`config.mk`:
```
export PLATFORM = asap7
export DESIGN_NAME = wb_stage
export DESIGN_NICKNAME = d
export VERILOG_FILES = /design/src/rtl/wb_stage.sv
export SDC_FILE = /design/constraint.sdc
export NUM_CORES = 1
export LEC_CHECK = 0
export BUFFER_PORTS_ARGS = -buffer_cell BUFx4_ASAP7_75t_R
export CAP_MARGIN = 20
export CORE_ASPECT_RATIO = 1.25
export CORE_MARGIN = 1.5
export CORE_UTILIZATION = 60
export CORNER = TC
export CTS_BUF_LIST = BUFx8_ASAP7_75t_R BUFx16f_ASAP7_75t_R
export DETAILED_ROUTE_END_ITERATION = 8
export PLACE_DENSITY = 0.83
export SLEW_MARGIN = 10
export SYNTH_ARGS = -nofsm -noshare
export SYNTH_HDL_FRONTEND = slang
export SYNTH_SLANG_ARGS = --single-unit
```
`constraint.sdc`:
```
# times in ps, capacitances in fF
create_clock -name clk -period 381 [get_ports clk]
set_input_delay 19.05 -clock clk [delete_from_list [all_inputs] [get_ports clk]]
set_output_delay 19.05 -clock clk [all_outputs]
set_load 2 [all_outputs]
```
`src/rtl/wb_stage.sv`:
```
// Dual-lane writeback stage: in-order result queue that accepts up to two
// execute results per cycle and drains up to two registered regfile writes.
module wb_stage #(
    parameter int unsigned DEPTH = 4,
    parameter int unsigned SID_W = 6
) (
    input  logic             clk,
    input  logic             rst,

    input  logic             inst0_exe_valid_i,
    input  logic [1:0]       inst0_exe_rd_type_i,
    input  logic [4:0]       inst0_exe_rd_i,
    input  logic [63:0]      inst0_exe_value_i,
    input  logic [SID_W-1:0] inst0_exe_sid_i,

    input  logic             inst1_exe_valid_i,
    input  logic [1:0]       inst1_exe_rd_type_i,
    input  logic [4:0]       inst1_exe_rd_i,
    input  logic [63:0]      inst1_exe_value_i,
    input  logic [SID_W-1:0] inst1_exe_sid_i,

    output logic             exe_ready_o,

    output logic             inst0_wb_valid_o,
    output logic [4:0]       inst0_wb_rd_o,
    output logic [63:0]      inst0_wb_value_o,
    output logic             inst1_wb_valid_o,
    output logic [4:0]       inst1_wb_rd_o,
    output logic [63:0]      inst1_wb_value_o,

    output logic             inst0_wb_sid_valid_o,
    output logic [SID_W-1:0] inst0_wb_sid_o,
    output logic             inst1_wb_sid_valid_o,
    output logic [SID_W-1:0] inst1_wb_sid_o
);

    localparam int unsigned PTR_W = $clog2(DEPTH);
    localparam int unsigned CNT_W = PTR_W + 1;

    typedef struct packed {
        logic [1:0]       rd_type;
        logic [4:0]       rd;
        logic [63:0]      value;
        logic [SID_W-1:0] sid;
    } entry_t;

    entry_t           entries [DEPTH];
    logic [PTR_W-1:0] head;
    logic [PTR_W-1:0] tail;
    logic [CNT_W-1:0] count;

    entry_t           lane0;
    entry_t           lane1;
    entry_t           ent_a;
    entry_t           ent_b;
    logic             enq0;
    logic             enq1;
    logic [CNT_W-1:0] enq_n;
    logic [CNT_W-1:0] deq_n;
    logic [PTR_W-1:0] tail_p1;
    logic             wr_a;
    logic             wr_b;
    logic             collide;

    // Readiness looks only at the registered count; a same-cycle drain earns no credit.
    assign exe_ready_o = !rst && (count <= CNT_W'(DEPTH - 2));

    always_comb begin
        lane0   = '{rd_type: inst0_exe_rd_type_i, rd: inst0_exe_rd_i,
                    value: inst0_exe_value_i, sid: inst0_exe_sid_i};
        lane1   = '{rd_type: inst1_exe_rd_type_i, rd: inst1_exe_rd_i,
                    value: inst1_exe_value_i, sid: inst1_exe_sid_i};
        enq0    = exe_ready_o && inst0_exe_valid_i;
        enq1    = exe_ready_o && inst1_exe_valid_i;
        enq_n   = CNT_W'(enq0) + CNT_W'(enq1);
        deq_n   = (count > CNT_W'(2)) ? CNT_W'(2) : count;
        tail_p1 = tail + PTR_W'(1);
        ent_a   = entries[head];
        ent_b   = entries[head + PTR_W'(1)];
        wr_a    = (ent_a.rd_type != 2'd0) && (ent_a.rd != 5'd0);
        wr_b    = (ent_b.rd_type != 2'd0) && (ent_b.rd != 5'd0);
        // Two drained writes to one rd: the younger (port 1) wins.
        collide = (deq_n == CNT_W'(2)) && wr_a && wr_b && (ent_a.rd == ent_b.rd);
    end

    // Result storage; the older lane always lands at tail.
    always_ff @(posedge clk) begin
        if (enq0 || enq1) begin
            entries[tail] <= enq0 ? lane0 : lane1;
        end
        if (enq0 && enq1) begin
            entries[tail_p1] <= lane1;
        end
    end

    always_ff @(posedge clk) begin
        if (rst) begin
            head                 <= '0;
            tail                 <= '0;
            count                <= '0;
            inst0_wb_valid_o     <= 1'b0;
            inst0_wb_rd_o        <= '0;
            inst0_wb_value_o     <= '0;
            inst0_wb_sid_valid_o <= 1'b0;
            inst0_wb_sid_o       <= '0;
            inst1_wb_valid_o     <= 1'b0;
            inst1_wb_rd_o        <= '0;
            inst1_wb_value_o     <= '0;
            inst1_wb_sid_valid_o <= 1'b0;
            inst1_wb_sid_o       <= '0;
        end else begin
            head  <= head + PTR_W'(deq_n);
            tail  <= tail + PTR_W'(enq_n);
            count <= count + enq_n - deq_n;

            inst0_wb_valid_o     <= 1'b0;
            inst0_wb_sid_valid_o <= 1'b0;
            inst1_wb_valid_o     <= 1'b0;
            inst1_wb_sid_valid_o <= 1'b0;

            if (deq_n != CNT_W'(0)) begin
                inst0_wb_valid_o     <= wr_a && !collide;
                inst0_wb_rd_o        <= ent_a.rd;
                inst0_wb_value_o     <= ent_a.value;
                inst0_wb_sid_valid_o <= 1'b1;
                inst0_wb_sid_o       <= ent_a.sid;
            end
            if (deq_n == CNT_W'(2)) begin
                inst1_wb_valid_o     <= wr_b;
                inst1_wb_rd_o        <= ent_b.rd;
                inst1_wb_value_o     <= ent_b.value;
                inst1_wb_sid_valid_o <= 1'b1;
                inst1_wb_sid_o       <= ent_b.sid;
            end
        end
    end

endmodule

```
==> results of run 1 <==
-- area by class of cell --
class	instances	area (um2)	share of cell area, %
multi-input combinational	1779	192	44.0
sequential	469	137	31.4
timing repair buffer	850	75.8	17.4
inverter	332	14.6	3.36
clock buffer	33	9.56	2.20
tap	202	5.89	1.35
clock inverter	12	1.02	0.234
-- state kept, by name, indices dropped and copies added (netlist names), 3 cells and up --
name              flops
inst0_wb_rd_o         5
entries             308
inst0_wb_sid_o        6
inst1_wb_value_o     64
inst1_wb_sid_o        6
inst0_wb_value_o     64
count                 3
inst1_wb_rd_o         5
-- cells by family (layout without fill, tap and decap cells) --
group                     after synthesis  after routing  synth area share, %
and+or+nand+nor                       740            740                 17.9
xor gates and xnor gates                4              4                0.176
DFF                                   469            469                 37.5
buffers and inverters                 605           1227                 10.0
AOI/OAI and AO/OA                    1035           1035                 34.5
-- cell usage in the layout, fill, tap and decap left out, types with 2 or more instances in the layout --
cell type / n
AND2x2: 54
AND3x1: 15
AND4x1: 5
AO21x1: 54
AO21x2: 2
AO221x1: 155
AOI211x1: 45
AOI21x1: 157
BUFx10: 6
BUFx16f: 27
BUFx2: 467
BUFx24: 3
BUFx3: 31
BUFx4: 312
BUFx6f: 30
BUFx8: 7
DFFHQNx1: 467
DFFHQNx3: 2
INVx1: 332
INVx2: 3
INVx3: 6
NAND2x1: 278
NOR2x1: 169
OA211x2: 514
OA21x2: 49
OAI21x1: 55
OR2x2: 108
OR3x1: 101
OR4x1: 3
OR5x1: 5
XNOR2x2: 4
-- what timing repair did --
action                                  in CTS  in global routing
hold buffers                               467                  0
endpoints found under the setup margin       0                 23
endpoints found under the hold margin      331                  0
setup buffers                                0                  4
-- stage by stage --
step / hold slack, ps / setup slack (ps)
CTS: 3.42 / 33.3
global placement: 52.5 / 41.4
global route: 1.56 / 0.312
floorplan: 30.8 / 55.8
finish: 5.93 / -5.76
detailed placement: 53.1 / 34.2
-- per-layer routing --
metal	up-vias	track usage (%)
M5	4	2.85
M7	-	0
M1	11200	-
M6	2	0
M4	340	3.37
M2	16300	34.1
M3	2861	33.9
-- path summary, 6_finish.rpt --
path / startpoint / endpoint / slack [ps] / depth (start not counted)
setup / recovery: head[0] / inst0_wb_value_o[36] / -6 / 5
hold / removal: inst0_exe_value_i[13] / entries[2][19] / 6 / 5
hold reg to reg: entries[3][27] / entries[3][27] / 53 / 1
setup reg to reg: head[0] / inst0_wb_value_o[36] / -6 / 5
-- report_power, final --
part	internal, uW	leakage (uW)	switching (uW)
Clock	540	0.0158	521
Combinational	996	0.278	700
Sequential	2160	0.106	398
-- worst register-to-register path: stages (launching register included) --
cell and delay (ps):
DFFHQNx3 79, BUFx6f 31, BUFx24 36, OA211x2 158
OR3x1 35, OA211x2 37
==> flow_metrics.py, run 1 <==
metrics = {
    "clock_network": {
        "tritoncts.num_buffers": 25,
        "cts_resized": 0,
        "clkTransAtPathRegs_ps": 20,
        "cts_root_buffer": "BUFx8",
        "cts_tree": "built",
        "htreeDepth": 1,
        "clockBufferDepth": 3,
        "clock_latency_ps": 98,
        "cts_sinks": 469,
    },
    "logic_synthesis": {
        "syn_nets": 3011,
        "syn_area_um2": 365,
        "ys_seq_area_share_pct": 37.5,
        "synth_flop_cell": "DFFHQNx1",
        "synth_top_area_cell": "DFFHQNx1",
        "yosysUniqueCellTypes": 30,
        "ys_ff_latch": 469,
        "syn_avg_cell_area_um2": 0.128,
        "synth.most_common_cell": "OA211x2",
        "yosys-top-cells-count": "514 x OA211x2, 469 x DFFHQNx1, 332 x INVx1",
        "synth_top_area_share_pct": 37.5,
        "synth_area_leaders": "DFFHQNx1 37%, OA211x2 16%, NAND2x1 6.7%, AO221x1 6.2%, AOI21x1 5.0%",
        "async_reset_ff_share_pct": 0,
        "synthCells": 2853,
        "yosysWarnings": 1,
    },
    "final_layout": {
        "drive_gt1_share_pct": 46.9,
        "fin_util_pct": 72.5,
        "final_area_um2": 435,
        "layoutNonFillerInstCount": 3677,
        "n_antenna_cell": 0,
        "fillCellCount": 2697,
        "area_delta_synth_final_pct": 19.3,
        "nets": 3615,
    },
    "detailed_routing": {
        "viasPerCell": 8.37,
        "drcViolationCount": 0,
        "wl_m3_um": 5190,
        "antenna_left": 0,
        "vias": 30800,
        "route.m4.wl_um": 1580,
        "post_drt_wl_per_cell_um": 2.76,
        "drtIter0Drc": 1042,
        "wirelength_um": 10200,
        "drt_first_pass_iters": 6,
        "wirelength_m2_um": 3060,
    },
    "worst_setup_path": {
        "end_kind": "flip-flop",
        "cp_num_buf_inv": 2,
        "critPathSlowestCell": "OA211x2",
        "cpMostUsedCell": "OA211x2",
        "cp_cell_sequence": "BUFx6f > BUFx24 > OA211x2 > OR3x1 > OA211x2",
        "crit_family": "compound AO/OA/AOI/OAI gates",
        "cp.arrival_ps": 473,
        "cp.required_ps": 468,
        "worstPathMaxFanout": 135,
        "cp_slowest_stage_delay_ps": 91,
        "start_kind": "flip-flop",
        "crit_type": "reg2reg",
    },
    "place": {
        "portBuffers": 312,
        "place.gp.congestion": 0.592,
        "place_area_um2": 390,
        "dp.final_hpwl_um": 6180,
        "dp_cells": 3160,
    },
    "run_status": {
        "status": "complete, but fails checks",
        "violations": "negative setup slack",
    },
    "floorplanning": {
        "ioPinCount": 313,
        "die_w_um": 25.1,
        "core-area_um2": 601,
        "die-height_um": 30.6,
        "start_util_pct": 60.7,
        "core.rowCount": 101,
        "dieArea_um2": 766,
    },
    "power": {
        "vdd_drop_max_mv": 9.79,
        "total_power_uw": 5310,
        "p_leak_uw": 0.400,
        "power.density_nw_per_um2": 12200,
    },
    "timing": {
        "fin_crit_sh_pct": 102,
        "period_needed_ps": 387,
        "skew_ps": 10.4,
        "setup_viol": 5,
        "tightest_slew_ps": 235,
        "max_slew_margin_pct": 26.7,
        "worst_slack_ps": -5.76,
        "finalHoldViolCount": 0,
        "tns_ps": -20.6,
        "fmax_ghz": 2.59,
        "slew_viol_final": 0,
        "rsz0062_at_grt": "no",
    },
    "global_routing": {
        "grt_first_pass_wirelength_um": 15300,
        "overflow": 0,
        "grt_max_degree": 136,
        "gr-usage-all-layers_pct": 15.4,
        "grt_pass1_vias": 28200,
    },
    "flow_run": {
        "drv_cap": 0,
    },
    "min_path": {
        "hold_class": "in2reg",
    },
}
(Power assumes the default switching activity.)
==> inputs of run 2 (changes only) <==
--- a/config.mk
+++ b/config.mk
@@ -13,7 +13,8 @@
 export CORNER = TC
 export CTS_BUF_LIST = BUFx8_ASAP7_75t_R BUFx16f_ASAP7_75t_R
 export DETAILED_ROUTE_END_ITERATION = 8
-export PLACE_DENSITY = 0.83
+export GPL_TIMING_DRIVEN = 0
+export PLACE_DENSITY = 0.85
 export SLEW_MARGIN = 10
 export SYNTH_ARGS = -nofsm -noshare
 export SYNTH_HDL_FRONTEND = slang
==> run 2 against run 1 <==
Net effect: the flow still finishes with violations (negative setup slack); critical path depth is 4 higher; clock power fell by 5%; sequential power about the same; cell count up 6.3%; die area unchanged; clock-buffer cell count fell by 4; core utilization rose by 2.2 points.
==> flow_metrics.py, run 2 (synthesis results as in run 1) <==
metrics = {
    "min_path": {
        "hold_class": "in2reg",
    },
    "worst_setup_path": {
        "worstPathMaxFanout": 10,
        "r2r_start": "count[0]",
        "crit_type": "reg2reg",
        "startpoint": "count[0]",
        "crit_path_end": "entries[3][44]",
        "r2r.worst_path.cells": 9,
        "rrSetupSlack_ps": -4,
        "end_kind": "flip-flop",
        "r2r-end": "entries[3][44]",
        "start_kind": "flip-flop",
        "cp.required_ps": 460,
        "cp.arrival_ps": 465,
    },
    "floorplanning": {
        "dieArea_um2": 766,
        "core.rowCount": 101,
        "die-height_um": 30.6,
        "start_util_pct": 60.7,
        "ioPinCount": 313,
        "core-area_um2": 601,
        "die_w_um": 25.1,
    },
    "clock_network": {
        "cts_root_buffer": "BUFx8",
        "clkTransAtPathRegs_ps": 22,
        "htreeDepth": 1,
        "cts_tree": "built",
        "clockBufferDepth": 3,
        "cts_setup_buffers": 0,
        "cts_sinks": 469,
        "tritoncts.num_buffers": 24,
        "clock_latency_ps": 101,
    },
    "timing": {
        "fmax_ghz": 2.59,
        "fin_crit_sh_pct": 101,
        "max_slew_margin_pct": 61.6,
        "tns_ps": -43.7,
        "rsz0062_at_grt": "yes",
        "slew_viol_final": 0,
        "setup_viol": 27,
        "skew_ps": 11.4,
        "worst_slack_ps": -4.49,
        "period_needed_ps": 385,
        "finalHoldViolCount": 0,
        "tightest_slew_ps": 123,
    },
    "detailed_routing": {
        "post_drt_wl_per_cell_um": 3.33,
        "antenna_left": 0,
        "drtIter0Drc": 1279,
        "drcViolationCount": 0,
        "wirelength_um": 13000,
        "viasPerCell": 8.79,
        "vias": 34300,
        "drt_first_pass_iters": 5,
    },
    "global_routing": {
        "overflow": 0,
        "grt_max_degree": 27,
        "gr-usage-all-layers_pct": 19.5,
        "grt_first_pass_wirelength_um": 18400,
        "grt_pass1_vias": 31500,
    },
    "power": {
        "p_leak_uw": 0.413,
        "vdd_drop_max_mv": 9.44,
        "power.density_nw_per_um2": 11800,
        "total_power_uw": 5300,
    },
    "flow_run": {
        "drv_cap": 0,
    },
    "final_layout": {
        "area_delta_synth_final_pct": 23.0,
        "layout_commonest_cell": "BUFx2",
        "reg.largest.list": "entries: 308 flops, inst0_wb_value_o: 64 flops, inst1_wb_value_o: 64 flops",
        "drive_gt1_share_pct": 50.2,
        "nets": 3845,
        "n_antenna_cell": 0,
        "mostFrequentLayoutCells": "732 x BUFx2, 514 x OA211x2, 469 x DFFHQNx1",
        "largest-register": "entries",
        "largest_reg_flops": 308,
        "final_area_um2": 449,
    },
    "place": {
        "dp.final_hpwl_um": 8840,
        "portBuffers": 311,
        "place_area_um2": 402,
        "place.gp.congestion": 0.667,
    },
    "run_status": {
        "violations": "negative setup slack",
        "status": "complete, but fails checks",
    },
}
-- run 2: area by class of cell --
type                            count  area [um2]
Multi-Input combinational cell   1779         192
Timing Repair Buffer              810        68.1
Inverter                          332        14.5
Buffer                            271        21.9
Fill cell                        2722         152
Sequential cell                   469         137
Tap cell                          202        5.89
Clock buffer                       29        8.43
Clock inverter                     15        1.27
-- run 2: worst max-delay path: stages (launching register included) --
cell      delay [ps]
DFFHQNx1          54
BUFx4f            27
OR2x2             26
AND4x1            31
BUFx3             25
NAND2x1           45
BUFx3             51
BUFx2             41
OA211x2           42
AOI21x1           13
-- run 2: metrics by stage --
stage	utilization [%]	setup slack (ps)	instances	hold WS, ps
final	74.7	-4.49	3907	5.08
after global routing	74.7	-1.33	3907	1.67
after CTS	74.7	0.0578	3909	0.833
after detailed placement	67.0	-4.95	3366	53.0
after global placement	67.0	-2.95	3366	52.9
after floorplan	-	55.8	2853	30.8
-- run 2: worst min-delay path by stage --
stage               cells after the start        endpoint                   from  slack (ps)
finish                                  5  entries[2][64]  inst0_exe_value_i[58]           5
global route                            5  entries[2][10]   inst0_exe_value_i[4]           2
CTS                                     5  entries[2][35]  inst1_exe_value_i[29]         0.8
detailed placement                      1  entries[3][16]         entries[3][16]          53
global placement                        1  entries[3][16]         entries[3][16]          53
floorplan                               1  entries[0][10]   inst1_exe_value_i[4]          31
-- run 2: routing by layer --
| metal | vias up | GRT usage, % | routed length (um) |
|---|---|---|---|
| M7 | - | 0.393 | 28 |
| M6 | 14 | 0.137 | 7 |
| M5 | 20 | 7.80 | 900 |
| M4 | 772 | 7.14 | 2280 |
| M3 | 4101 | 41.6 | 6350 |
| M2 | 17700 | 38.2 | 3440 |
| M1 | 11700 | - | - |
-- run 2: repair_timing --
action | in CTS | in global routing
endpoints found under the setup margin | 20 | 110
hold buffers | 499 | 0
endpoints found under the hold margin | 327 | 0
pin swaps | 0 | 0
resized for setup | 1 | 11
-- run 2: where the power goes --
group          switching, uW  internal (uW)  total, uW
clock                    531            482       1010
sequential               412           2150       2570
combinational            752            970       1720
==> inputs of run 3 (changes only) <==
==> config.mk (replaced) <==
export PLATFORM = asap7
export DESIGN_NAME = wb_stage
export DESIGN_NICKNAME = d
export VERILOG_FILES = /design/src/rtl/wb_stage.sv
export SDC_FILE = /design/constraint.sdc
export NUM_CORES = 1
export LEC_CHECK = 0
export CAP_MARGIN = 20
export CELL_PAD_IN_SITES_DETAIL_PLACEMENT = 1
export CELL_PAD_IN_SITES_GLOBAL_PLACEMENT = 2
export CORE_ASPECT_RATIO = 1.25
export CORE_MARGIN = 1.5
export CORE_UTILIZATION = 42
export CORNER = TC
export CTS_BUF_LIST = BUFx8_ASAP7_75t_R BUFx16f_ASAP7_75t_R
export CTS_CLUSTER_SIZE = 30
export DETAILED_ROUTE_END_ITERATION = 8
export DONT_BUFFER_PORTS = 1
export GPL_TIMING_DRIVEN = 0
export PLACE_DENSITY = 0.84
export SLEW_MARGIN = 10
export SYNTH_ARGS = -nofsm -noshare
export SYNTH_HDL_FRONTEND = slang
export SYNTH_SLANG_ARGS = --single-unit
==> run 3 against run 2 <==
Net effect: the flow now finishes without violations; global-route usage down 3.7 points; via count up 1.7%; sequential share of layout area down 0.26 points; clock-buffer cell count up 4; non-clock buffer count up 118; design area up 0.86%; clock power up 7%; total power up 0.72%; core utilization down 22 points; die area up 38%.
==> flow_metrics.py, run 3 (synthesis results as in run 1) <==
metrics = {
    "run_status": {
        "status": "completed",
    },
    "place": {
        "dp_cells": 3156,
        "portBuffers": 0,
        "place_ws_ps": -23.5,
        "dp.final_hpwl_um": 10000,
        "place.gp.congestion": 0.628,
        "place_area_um2": 374,
    },
    "global_routing": {
        "overflow": 0,
        "grt_max_degree": 24,
        "grt_use_m4_pct": 4.52,
        "grt_first_pass_wirelength_um": 20200,
        "grt_pass1_vias": 30400,
        "use_m2_pct": 33.5,
        "grt_util_m3_pct": 34.5,
        "gr-usage-all-layers_pct": 15.8,
        "top_usage_layer": "M3",
    },
    "final_layout": {
        "mostFrequentLayoutCells": "1,144 x BUFx2, 514 x OA211x2, 469 x DFFHQNx1",
        "largest_reg_flops": 308,
        "area_delta_synth_final_pct": 24.1,
        "layoutNonFillerInstCount": 4129,
        "drive_gt1_share_pct": 51.8,
        "reg.largest.list": "entries: 308 flops, inst0_wb_value_o: 64 flops, inst1_wb_value_o: 64 flops",
        "register_area_um2": 137,
        "n_antenna_cell": 0,
        "multi_input_area_um2": 192,
        "nets": 3965,
        "final_area_um2": 453,
        "layout_commonest_cell": "BUFx2",
        "fillCellCount": 6119,
        "largest-register": "entries",
    },
    "min_path": {
        "hold_class": "in2reg",
        "whs_endpoint": "entries[0][58]",
        "hold_path_depth": 5,
        "hp-start": "inst0_exe_value_i[52]",
    },
    "worst_setup_path": {
        "cp.arrival_ps": 465,
        "r2r-end": "entries[1][22]",
        "r2r.worst_path.cells": 10,
        "end_kind": "flip-flop",
        "crit_type": "reg2reg",
        "start_kind": "flip-flop",
        "cp.required_ps": 468,
        "rrSetupSlack_ps": 2,
        "r2r_start": "count[2]",
        "worstPathMaxFanout": 19,
    },
    "detailed_routing": {
        "viasPerCell": 8.46,
        "wirelength_um": 15300,
        "vias": 34900,
        "antenna_left": 0,
        "post_drt_wl_per_cell_um": 3.70,
        "drtIter0Drc": 1136,
        "drcViolationCount": 0,
        "drt_first_pass_iters": 5,
    },
    "clock_network": {
        "clkTransAtPathRegs_ps": 20,
        "cts_tree": "built",
        "htreeDepth": 1,
        "cts_sinks": 469,
        "clockBufferDepth": 3,
        "cts_root_buffer": "BUFx8",
        "tritoncts.num_buffers": 26,
        "clock_latency_ps": 107,
    },
    "power": {
        "p_leak_uw": 0.399,
        "vdd_drop_max_mv": 5.29,
        "power.density_nw_per_um2": 11800,
    },
    "floorplanning": {
        "die_w_um": 29.4,
        "start_util_pct": 42.5,
        "die-height_um": 35.9,
        "ioPinCount": 313,
        "dieArea_um2": 1060,
        "core.rowCount": 121,
        "core-area_um2": 859,
    },
    "timing": {
        "tns_ps": 0,
        "tightest_slew_ps": 153,
        "fin_hold_ws_ps": 1.02,
        "max_slew_margin_pct": 52.1,
        "slew_viol_final": 0,
        "period_needed_ps": 379,
        "setup_viol": 0,
        "fmax_ghz": 2.64,
        "finalHoldViolCount": 0,
        "worst_slack_ps": 2.42,
        "fin_crit_sh_pct": 99.4,
        "skew_ps": 13.5,
    },
    "flow_run": {
        "drv_cap": 0,
    },
}
[run 3: layout make-up]
class	count	area share (%)
Buffer	270	4.96
Clock inverter	14	0.200
Clock buffer	33	2.08
Tap cell	303	1.95
Timing Repair Buffer	929	15.0
Inverter	332	3.21
Sequential cell	469	30.2
Multi-Input combinational cell	1779	42.4
[run 3: how the worst max path moves through the flow]
stage          slack, ps     start  cells past startpoint                    to
6_report               2  count[2]                     10        entries[1][22]
5_1_grt               -5  count[2]                     10        entries[1][22]
4_1_cts               -3  count[0]                     10        entries[3][50]
3_5_place_dp         -24  count[2]                      7  inst0_wb_value_o[60]
3_3_place_gp         -22  count[2]                      7     inst0_wb_sid_o[0]
2_1_floorplan         56  count[0]                     10        entries[1][56]
[run 3: metal layers]
metal	wire (um)	vias up
M7	0	-
M6	3	0
M5	632	2
M4	1930	431
M3	7780	3249
M2	4920	19300
M1	-	11900
[run 3: where the power goes]
part	internal (uW)	switching, uW	total, uW
registers	2160	423	2580
clock network	532	546	1080
logic	918	765	1680
total	3610	1730	5340
[run 3: worst max-delay path, stage by stage, from the launching register on]
cell and delay [ps]:
DFFHQNx1 50, BUFx2 32, INVx1 18, OR4x1 24, OR2x2 23, BUFx2 60, BUFx3 54, NAND2x1 18
BUFx2 24, OA211x2 36, AOI21x1 13
[run 3: metrics by stage]
step | util (%) | total power, uW
detailed placement | 43.5 | 4000
finish | 52.7 | 5340
CTS | 50.1 | 5180
global route | 52.7 | 5440
floorplan | - | 3750
global placement | 43.5 | 3970
[run 3: timing repair]
item / 4_1_cts / 5_1_grt
setup buffers: 0 / 4
pin swaps: 0 / 2
hold endpoints to repair: 353 / 180
gates cloned: 0 / 0
gates resized for setup: 6 / 34
setup endpoints to repair: 119 / 173
hold buffers: 642 / 283
